==> src/rtl/arbitro_2a1.sv <==
// Two-requester round-robin arbiter driving a shared mux select and memory request.
// Optional watchdog abort on a stalled resource, compiled in with `define ARB_TIMEOUT_EN.
//
// state  | meaning
// IDLE   | no transaction; arbitrate Req0/Req1 on each edge
// ACTIVE | MemReq high, Selector frozen, waiting for MemReady
// DONE   | one-cycle Ack (or Error) pulse, requests ignored

module arbitro_2a1 #(
    parameter int TIMEOUT_CYCLES = 15,
    parameter int CNT_WIDTH      = 4
) (
    input  logic clk,
    input  logic reset,
    input  logic Req0,
    input  logic Req1,
    input  logic MemReady,
    output logic Selector,
    output logic MemReq,
    output logic Ack0,
    output logic Ack1,
    output logic Busy,
    output logic Error
);

    typedef enum logic [1:0] {
        IDLE   = 2'd0,
        ACTIVE = 2'd1,
        DONE   = 2'd2
    } state_t;

    state_t state_q, state_d;
    logic   sel_q, sel_d;
    logic   memreq_q, memreq_d;
    logic   ack0_q, ack0_d;
    logic   ack1_q, ack1_d;
    logic   last_q, last_d;
    logic   grant;

    if ((2 ** CNT_WIDTH) <= TIMEOUT_CYCLES) begin : g_cfg_check
        $error("arbitro_2a1: CNT_WIDTH too narrow for TIMEOUT_CYCLES");
    end

`ifdef ARB_TIMEOUT_EN
    localparam logic [CNT_WIDTH-1:0] TO_LAST = CNT_WIDTH'(TIMEOUT_CYCLES - 1);
    logic [CNT_WIDTH-1:0] cnt_q, cnt_d;
    logic                 err_q, err_d;
`endif

    // Tie goes to whoever was not served last; LastGrant resets to 1 so requester 0 wins first.
    assign grant = (Req0 && Req1) ? ~last_q : Req1;

    always_ff @(posedge clk or posedge reset) begin
        if (reset) begin
            state_q  <= IDLE;
            sel_q    <= 1'b0;
            memreq_q <= 1'b0;
            ack0_q   <= 1'b0;
            ack1_q   <= 1'b0;
            last_q   <= 1'b1;
`ifdef ARB_TIMEOUT_EN
            cnt_q    <= '0;
            err_q    <= 1'b0;
`endif
        end else begin
            state_q  <= state_d;
            sel_q    <= sel_d;
            memreq_q <= memreq_d;
            ack0_q   <= ack0_d;
            ack1_q   <= ack1_d;
            last_q   <= last_d;
`ifdef ARB_TIMEOUT_EN
            cnt_q    <= cnt_d;
            err_q    <= err_d;
`endif
        end
    end

    always_comb begin
        state_d  = state_q;
        sel_d    = sel_q;
        memreq_d = memreq_q;
        ack0_d   = 1'b0;
        ack1_d   = 1'b0;
        last_d   = last_q;
`ifdef ARB_TIMEOUT_EN
        cnt_d    = cnt_q;
        err_d    = 1'b0;
`endif
        case (state_q)
            IDLE: begin
                if (Req0 || Req1) begin
                    sel_d    = grant;
                    last_d   = grant;
                    memreq_d = 1'b1;
                    state_d  = ACTIVE;
`ifdef ARB_TIMEOUT_EN
                    cnt_d    = '0;
`endif
                end
            end
            ACTIVE: begin
                if (MemReady) begin
                    memreq_d = 1'b0;
                    ack0_d   = ~sel_q;
                    ack1_d   = sel_q;
                    state_d  = DONE;
                end
`ifdef ARB_TIMEOUT_EN
                // Abort on the edge that would bring the count to TIMEOUT_CYCLES.
                else if (cnt_q == TO_LAST) begin
                    memreq_d = 1'b0;
                    err_d    = 1'b1;
                    state_d  = DONE;
                end else begin
                    cnt_d = cnt_q + 1'b1;
                end
`endif
            end
            DONE: begin
                state_d = IDLE;
            end
            default: begin
                state_d  = IDLE;
                memreq_d = 1'b0;
            end
        endcase
    end

    assign Selector = sel_q;
    assign MemReq   = memreq_q;
    assign Ack0     = ack0_q;
    assign Ack1     = ack1_q;
    assign Busy     = (state_q != IDLE);
`ifdef ARB_TIMEOUT_EN
    assign Error    = err_q;
`else
    assign Error    = 1'b0;
`endif

endmodule

==> config.mk <==
export PLATFORM = ihp-sg13g2
export DESIGN_NAME = arbitro_2a1
export DESIGN_NICKNAME = d
export VERILOG_FILES = /design/src/rtl/arbitro_2a1.sv
export SDC_FILE = /design/constraint.sdc
export NUM_CORES = 1
export LEC_CHECK = 0
export BUFFER_PORTS_ARGS = -buffer_cell sg13g2_buf_2
export CAP_MARGIN = 20
export CELL_PAD_IN_SITES_DETAIL_PLACEMENT = 0
export CELL_PAD_IN_SITES_GLOBAL_PLACEMENT = 1
export CORE_AREA = 20 20 83 86
export CTS_CLUSTER_DIAMETER = 50
export DETAILED_ROUTE_END_ITERATION = 8
export DIE_AREA = 0 0 103 106
export PLACE_DENSITY = 0.36
export SLEW_MARGIN = 20
export SYNTH_ARGS = -nofsm -noshare
export SYNTH_HDL_FRONTEND = slang
export SYNTH_SLANG_ARGS = --single-unit
export TNS_END_PERCENT = 5
==> constraint.sdc <==
create_clock -name clk -period 0.8 [get_ports clk]
set_input_delay 0.2 -clock clk [delete_from_list [all_inputs] [get_ports clk]]
set_output_delay 0.2 -clock clk [all_outputs]
set_load 0.01 [all_outputs]
==> results_dict.tcl, run 1 <==
set metrics [dict create \
    status "finished clean" \
    ys_ff_latch 7 \
    grt_pass1_wl_um 1500 \
    dp_cells 37 \
    stdcell_area_um2 648 \
    p_per_area_nw_per_um2 1630 \
    dieHeight_um 106 \
    arrival_ns 0.54 \
    tritoncts "done" \
    grt_overflow_total 0 \
    post_drt_wl_per_cell_um 23.2 \
    cap_violations 0 \
    cts.sinks 7 \
    drv_fanout 0 \
    area_growth_pct 22.3 \
    io_buffers 9 \
    ios 11 \
    worstSkewPairLatency_ns 0.15 \
    wl_metal4_um 0 \
    combinationalPowerShare_pct 20.3 \
    hold_path.class "in -> reg" \
    wl_metal3_um 495 \
    hold_violations 0 \
    slew-limit-headroom_pct 92.3 \
    wl_um 974 \
    synth_top_area_share_pct 64.7 \
    p_int_uw 824 \
    netlist_top_cells_area "dfrbpq_1 65%, nand2_1 6.8%, nor3_1 5.1%, mux2_1 3.4%, o21ai_1 3.4%" \
    setup.worst_path.end_class "output pin" \
    crit_type "reg -> out" \
    vias 217 \
    grt_max_degree 8 \
    taps 0 \
    avgViaCountPerCell 5.17 \
    drtAntennaViolNets 0 \
    rsz0062_at_grt "false" \
    synthCells 29 \
    hold_depth 3 \
    pwr-share-clk_pct 14.8 \
    ys_types 14 \
    p_sw_uw 231 \
    leakagePower_nw 194 \
    grt_pass1_vias 228 \
    ys_seq_area_share_pct 64.7 \
    die_w_um 103 \
    critPathBufInv 2 \
    slew_viol_final 0 \
    first_iter_violations 5 \
    die-area_um2 10900 \
    tns_ns 0 \
    slowest_stage "dfrbpq_2" \
    cts_max_level 1 \
    fin_skew_ns 0.00107 \
    syn_area_um2 530 \
    switching_share_pct 21.9 \
    report.final.setup_viol 0 \
    mostFrequentLayoutCell "buf_2" \
    clk_pin_slew_ns 0.05 \
    avgSynthCellArea_um2 18.3 \
    fillers 293 \
    clockBufferDepth 2 \
    period_needed_ns 0.741 \
    finalNonFillerCells 42 \
    antenna_found_initial 0 \
    cp_data_required_time_ns 0.60 \
    initial_core_util_pct 14.0 \
    slowest_delay_ns 0.21 \
    whs_endpoint "Selector" \
    layout.nets 48 \
    rrSetupSlack_ns 0.11 \
    grtUsageTotal_pct 1.42 \
    crit_fanout 6 \
    wl_metal2_um 478 \
    place.gp.congestion 0.478 \
    r2r_end "last_q" \
    drtPass1Iterations 2 \
    drc 0 \
    r2r_start "state_q[1]" \
    diodes 0 \
    ys_warn_count 1 \
    multiInputGateArea_um2 156 \
    final_layout_size_suffix_gt1_share_pct 35.7 \
    max_freq_mhz 1350 \
    min_from "Req1" \
    synth_top_area_cell "dfrbpq_1" \
    synthesis.nets 34 \
    r2r_cells 4 \
    numCtsBuffers 3 \
    p_seq_share_pct 64.9 \
    placed_area_um2 604 \
    worstPathCellList "nor2_2 -> inv_1 -> buf_2" \
    coreArea_um2 3770 \
    cp_top_family "flip-flops" \
    min_period_over_period_pct 92.6 \
    register_area_um2 347 \
    cp-start-kind "flip-flop" \
    tightest_slew_ns 0.194 \
    ir_drop_mv 2.86 \
    cts-root-buf "buf_2" \
    rows 16 \
    layout_common_cells "12 x buf_2, 5 x dfrbpq_1, 5 x nand2_1" \
]
==> layout make-up <==
class | instances | area share, %
sequential | 7 | 53.5
multi-input combinational | 17 | 24.1
timing repair buffer | 10 | 13.7
clock buffer | 3 | 4.20
inverter | 3 | 2.52
tie | 1 | 1.12
clock inverter | 1 | 0.840
==> power groups by stage <==
stage / sequential (mW) / combinational [mW] / clock (mW)
final: 0.685 / 0.214 / 0.156
after global routing: 0.695 / 0.248 / 0.179
after CTS: 0.684 / 0.222 / 0.165
after detailed placement: 0.688 / 0.214 / 0
after global placement: 0.689 / 0.215 / 0
after floorplan: 0.692 / 0.105 / 0
==> worst reg2reg max path: cells and delay by family, from the launching register on <==
kind	cells	stage delay, ns
mux	1	0.09
simple gates	2	0.18
buf+inv	1	0.10
flops	1	0.21
==> registers in the layout, summed over array words and instances, names as in the netlist <==
register	cells
Ack0	1
MemReq	1
Selector	1
last_q	1
Ack1	1
state_q	2
==> how the worst max path moves through the flow <==
stage | cells past startpoint | start | endpoint | slack [ns]
after floorplan | 3 | state_q[1] | last_q | 0.20
after global placement | 3 | state_q[1] | last_q | 0.15
after detailed placement | 3 | state_q[1] | last_q | 0.14
after CTS | 3 | state_q[0] | Busy | 0.02
after global routing | 3 | state_q[1] | Busy | 0.005
final | 3 | state_q[1] | Busy | 0.06
==> kinds of logic after synthesis <==
family / Yosys count / synth area share (%)
multiplexers: 1 / 3.42
flip-flops: 7 / 64.7
buffers and inverters: 4 / 4.45
AND/OR/NAND/NOR: 12 / 18.8
other: 1 / 1.37
AO/OA/AOI/OAI: 4 / 7.19
==> timing repair <==
| item | in CTS | in global routing |
|---|---|---|
| pin swaps | 1 | 0 |
| endpoints found under the setup margin | 1 | 1 |
| setup buffers | 1 | 0 |
| hold buffers | 0 | 0 |
| resized for setup | 1 | 1 |
==> Yosys cell counts <==
master and count:
a22oi_1 1, nor2b_1 1, inv_1 3, nor3_1 3, tielo 1, dfrbpq_1 7, nor2_2 1, buf_1 1
mux2_1 1, nor2_1 1, a21oi_1 1, o21ai_1 2, and2_1 1, nand2_1 5
==> per-layer routing <==
| layer | vias to the layer above | share of wire (%) | GRT usage, % |
|---|---|---|---|
| Metal1 | 122 | - | - |
| Metal2 | 95 | 49 | 3.31 |
| Metal3 | 0 | 51 | 2.47 |
| Metal4 | 0 | 0 | 0 |
| Metal5 | - | 0 | 0 |
==> stage by stage <==
step | power [mW] | hold slack [ns] | util [%] | worst slack (ns)
4_1_cts | 1.07 | 0.241 | 17.1 | 0.0246
3_5_place_dp | 0.902 | 0.274 | 16.0 | 0.139
3_3_place_gp | 0.904 | 0.274 | 16.0 | 0.150
6_report | 1.05 | 0.244 | 17.2 | 0.0591
2_1_floorplan | 0.797 | 0.276 | - | 0.201
5_1_grt | 1.12 | 0.258 | 17.2 | 0.00487
No activity file was read; power rests on OpenSTA's default activity.
==> run 2, diff against run 1 <==
--- a/config.mk
+++ b/config.mk
@@ -5,7 +5,7 @@
 export SDC_FILE = /design/constraint.sdc
 export NUM_CORES = 1
 export LEC_CHECK = 0
-export BUFFER_PORTS_ARGS = -buffer_cell sg13g2_buf_2
+export BUFFER_PORTS_ARGS = -buffer_cell sg13g2_buf_1
 export CAP_MARGIN = 20
 export CELL_PAD_IN_SITES_DETAIL_PLACEMENT = 0
 export CELL_PAD_IN_SITES_GLOBAL_PLACEMENT = 1
==> run 2 against run 1 <==
Compared with the run above: total power is 1.5% lower; wire length is 2.7% higher; hold slack improved by 0.025 ns; register-to-register slack hardly changed; critical path type unchanged; sequential share of layout area rose by 0.15 points; largest power group unchanged; clock skew barely moved; sequential power down 0.7%.
==> results_dict.tcl, run 2 (synthesized netlist as in run 1, its figures left out) <==
set metrics [dict create \
    avgViaCountPerCell 4.89 \
    cts-root-buf "buf_2" \
    grt_pass1_vias 239 \
    cap_violations 0 \
    clk_pin_slew_ns 0.04 \
    dp_hpwl_um 798 \
    grt_pass1_wl_um 1560 \
    layout_common_cells "12 x buf_1, 5 x dfrbpq_1, 5 x nand2_1" \
    drc 0 \
    clockBufferDepth 2 \
    status "finished clean" \
    fin_skew_ns 0.00139 \
    post_drt_wl_per_cell_um 22.7 \
    slew_viol_final 0 \
    grtUsageTotal_pct 1.48 \
    setup.worst_path.end_class "output pin" \
    cp_data_required_time_ns 0.60 \
    worstSkewPairLatency_ns 0.15 \
    slew-limit-headroom_pct 92.6 \
    report.final.setup_viol 0 \
    dp_slack_ns 0.133 \
    cts.sinks 7 \
    period_needed_ns 0.741 \
    crit_fanout 5 \
    setup_slack_ns 0.0591 \
    grt_overflow_total 0 \
    slowest_delay_ns 0.21 \
    tns_ns 0 \
    area_growth_pct 21.9 \
    p_per_area_nw_per_um2 1610 \
    hold_path.class "in -> reg" \
    rsz0062_at_grt "false" \
    taps 0 \
    worstPathCellList "nor2_2 -> inv_1 -> buf_1" \
    grt_max_degree 8 \
    cp-start-kind "flip-flop" \
    initial_core_util_pct 14.0 \
    arrival_ns 0.54 \
    final_layout_size_suffix_gt1_share_pct 13.6 \
    largest_reg_flops 2 \
    leakagePower_nw 194 \
    antenna_found_initial 0 \
    io_buffers 9 \
    ir_drop_mv 2.01 \
    tightest_slew_ns 0.186 \
    cts_max_level 1 \
    crit_type "reg -> out" \
    drtPass1Iterations 2 \
    die_w_um 103 \
    numCtsBuffers 3 \
    final_core_util_pct 17.1 \
    ios 11 \
    regMostFlops "state_q" \
    tritoncts "done" \
    vias 215 \
    slowest_stage "dfrbpq_2" \
    place.gp.congestion 0.478 \
    diodes 0 \
    wl_um 1000 \
    min_period_over_period_pct 92.6 \
    coreArea_um2 3770 \
    fillers 288 \
    first_iter_violations 5 \
    hold_violations 0 \
    layout.nets 50 \
    die-area_um2 10900 \
    dieHeight_um 106 \
    drv_fanout 0 \
    mostFrequentLayoutCell "buf_1" \
    rows 16 \
    max_freq_mhz 1350 \
    drtAntennaViolNets 0 \
]
==> run 2: layout make-up <==
type | instances | area [um^2] | share of cell area [%]
sequential | 7 | 347 | 53.7
multi-input combinational | 17 | 156 | 24.2
timing repair buffer | 12 | 87.1 | 13.5
clock buffer | 3 | 27.2 | 4.21
inverter | 3 | 16.3 | 2.53
tie | 1 | 7.26 | 1.12
clock inverter | 1 | 5.44 | 0.843
==> run 2: path summary, 6_finish.rpt <==
check | start | endpoint | slack [ns] | cells after the start
worst max-delay path | state_q[0] | Busy | 0.06 | 3
worst min-delay path | MemReady | state_q[1] | 0.27 | 3
worst max register to register | state_q[0] | last_q | 0.12 | 4
worst min register to register | Selector | Ack0 | 0.28 | 1
max in group asynchronous | reset | Ack0 | 0.38 | 2
min in group asynchronous | reset | state_q[1] | 0.40 | 2
==> run 2: stage by stage <==
| step | total power [mW] | area, um^2 | instances | hold slack, ns |
|---|---|---|---|---|
| detailed placement | 0.883 | 588 | 37 | 0.274 |
| floorplan | 0.797 | 530 | 29 | 0.276 |
| finish | 1.04 | 646 | 44 | 0.269 |
| global placement | 0.888 | 588 | 37 | 0.275 |
| global route | 1.11 | 646 | 44 | 0.279 |
| CTS | 1.06 | 631 | 42 | 0.264 |
==> run 2: worst max-delay path, delay by kind of cell, from the launching register on <==
family | cells | cell delay (ns)
buffers and inverters | 2 | 0.11
and+or+nand+nor | 1 | 0.07
DFF | 1 | 0.21
==> run 2: power by group <==
part           switching [mW]  internal [mW]  total (mW)
combinational           0.105         0.0988       0.204
clock                  0.0775         0.0776       0.155
sequential             0.0461          0.634       0.680
==> run 2: layer usage <==
metal	vias up	share of wire (%)	wire length [um]	global-route usage (%)
Metal2	86	49	487	3.68
Metal1	129	-	-	-
Metal3	0	51	513	2.44
Metal5	-	0	0	0
Metal4	0	0	0	0
==> run 2: repair_timing <==
action                                 CTS  global route
endpoints found under the hold margin    0             0
setup buffers                            1             2
setup endpoints to repair                1             1
pin swaps                                1             0
hold buffers                             0             0
resized for setup                        2             0
==> run 3, diff against run 2 <==
--- a/config.mk
+++ b/config.mk
@@ -13,6 +13,7 @@
 export CTS_CLUSTER_DIAMETER = 50
 export DETAILED_ROUTE_END_ITERATION = 8
 export DIE_AREA = 0 0 103 106
+export MAX_ROUTING_LAYER = Metal4
 export PLACE_DENSITY = 0.36
 export SLEW_MARGIN = 20
 export SYNTH_ARGS = -nofsm -noshare
==> run 3 against run 2 <==
Compared with the run above: final area down 2.2%; highest routed layer unchanged; sequential power up 0.7%; critical path type unchanged; worst setup slack worse by 0.0038 ns.
==> results_dict.tcl, run 3 (synthesized netlist as in run 1, its figures left out) <==
set metrics [dict create \
    largest_reg_flops 2 \
    drv_fanout 0 \
    cp-start-kind "flip-flop" \
    layout.nets 48 \
    hold_depth 3 \
    wl_metal2_um 480 \
    arrival_ns 0.54 \
    first_iter_violations 2 \
    rrSetupSlack_ns 0.11 \
    r2r_cells 4 \
    period_needed_ns 0.745 \
    tightest_slew_ns 0.186 \
    dieHeight_um 106 \
    layout_common_cells "10 x buf_1, 5 x dfrbpq_1, 5 x nand2_1" \
    drc 0 \
    multiInputGateArea_um2 156 \
    rsz0062_at_grt "false" \
    fillers 285 \
    r2r_end "last_q" \
    p_per_area_nw_per_um2 1630 \
    grt_overflow_total 0 \
    diodes 0 \
    drtAntennaViolNets 0 \
    wl_um 990 \
    slew-limit-headroom_pct 92.6 \
    final_layout_size_suffix_gt1_share_pct 14.3 \
    tritoncts "done" \
    tns_ns 0 \
    clk_pin_slew_ns 0.04 \
    grt_max_degree 8 \
    register_area_um2 347 \
    leakagePower_nw 195 \
    min_from "MemReady" \
    hold_violations 0 \
    clockBufferDepth 2 \
    initial_core_util_pct 14.0 \
    cap_violations 0 \
    status "finished clean" \
    ios 11 \
    r2r_start "state_q[1]" \
    crit_fanout 6 \
    crit_type "reg -> out" \
    place.gp.congestion 0.592 \
    coreArea_um2 3770 \
    io_buffers 9 \
    area_growth_pct 19.2 \
    cp_data_required_time_ns 0.60 \
    regMostFlops "state_q" \
    avgViaCountPerCell 5.02 \
    whs_endpoint "state_q[1]" \
    vias 211 \
    setup.worst_path.end_class "output pin" \
    slowest_stage "dfrbpq_2" \
    cts-root-buf "buf_2" \
    max_freq_mhz 1340 \
    post_drt_wl_per_cell_um 23.6 \
    worstPathCellList "nor2_2 -> inv_1 -> buf_1" \
    grtUsageTotal_pct 2.07 \
    rows 16 \
    die-area_um2 10900 \
    hold_path.class "in -> reg" \
    dp_hpwl_um 798 \
    report.final.setup_viol 0 \
    hold_buffers 0 \
    taps 0 \
    antenna_found_initial 0 \
    cts.sinks 7 \
    die_w_um 103 \
    min_period_over_period_pct 93.1 \
    wl_metal3_um 510 \
    slew_viol_final 0 \
    drtPass1Iterations 2 \
    grt_pass1_vias 241 \
    worstSkewPairLatency_ns 0.15 \
    fin_skew_ns 0.00139 \
    slowest_delay_ns 0.22 \
    mostFrequentLayoutCell "buf_1" \
    fin_hold_ws_ns 0.270 \
    cts_max_level 1 \
    ir_drop_mv 2.01 \
    numCtsBuffers 3 \
    grt_pass1_wl_um 1550 \
    wl_metal4_um 0 \
]
-- run 3: cell count changes in the layout (fill, tap and decap cells not counted), sizes merged --
| cell | previous run | this run |
|---|---|---|
| buf | 15 | 13 |
-- run 3: report_power, final --
| group | internal (mW) | switching, mW |
|---|---|---|
| Sequential | 0.634 | 0.0507 |
| Combinational | 0.0934 | 0.0984 |
| Clock | 0.0776 | 0.0775 |
| Total | 0.806 | 0.227 |
-- run 3: area by class of cell --
cell class	instances	share of cell area, %
Clock inverter	1	0.862
Tie cell	1	1.15
Multi-Input combinational cell	17	24.7
Clock buffer	3	4.31
Inverter	3	2.59
Sequential cell	7	54.9
Timing Repair Buffer	10	11.5
-- run 3: worst max-delay path: cells and delay by family (launching register included) --
| family | cells | cell delay, ns |
|---|---|---|
| and+or+nand+nor | 1 | 0.06 |
| buffers and inverters | 2 | 0.11 |
| DFF | 1 | 0.22 |
-- run 3: timing repair --
| action | 4_1_cts | 5_1_grt |
|---|---|---|
| setup endpoints to repair | 1 | 0 |
| setup buffers | 1 | 0 |
| resized for setup | 2 | 0 |
-- run 3: through the flow --
| stage | total power, mW | instance area (um^2) | worst slack [ns] | util (%) | cells |
|---|---|---|---|---|---|
| 2_1_floorplan | 0.797 | 530 | 0.201 | - | 29 |
| 3_3_place_gp | 0.888 | 588 | 0.130 | 15.6 | 37 |
| 3_5_place_dp | 0.883 | 588 | 0.133 | 15.6 | 37 |
| 4_1_cts | 1.06 | 631 | 0.0305 | 16.7 | 42 |
| 5_1_grt | 1.10 | 631 | 0.000315 | 16.7 | 42 |
| 6_report | 1.03 | 631 | 0.0554 | 16.7 | 42 |
-- run 3: worst max-delay path by stage --
| stage | from | end | slack, ns | cells after the start |
|---|---|---|---|---|
| 6_report | state_q[1] | Busy | 0.06 | 3 |
| 5_1_grt | state_q[1] | Busy | 0.0003 | 3 |
| 4_1_cts | state_q[1] | Busy | 0.03 | 3 |
| 3_5_place_dp | state_q[1] | last_q | 0.13 | 3 |
| 3_3_place_gp | state_q[1] | Busy | 0.13 | 3 |
| 2_1_floorplan | state_q[1] | last_q | 0.20 | 3 |
-- run 3: metal layers --
layer / global-route usage [%] / part of all wire, % / vias up
Metal2: 3.63 / 48 / 86
Metal4: 0 / 0 / 0
Metal3: 2.44 / 52 / 0
Metal5: - / 0 / -
Metal1: - / - / 125
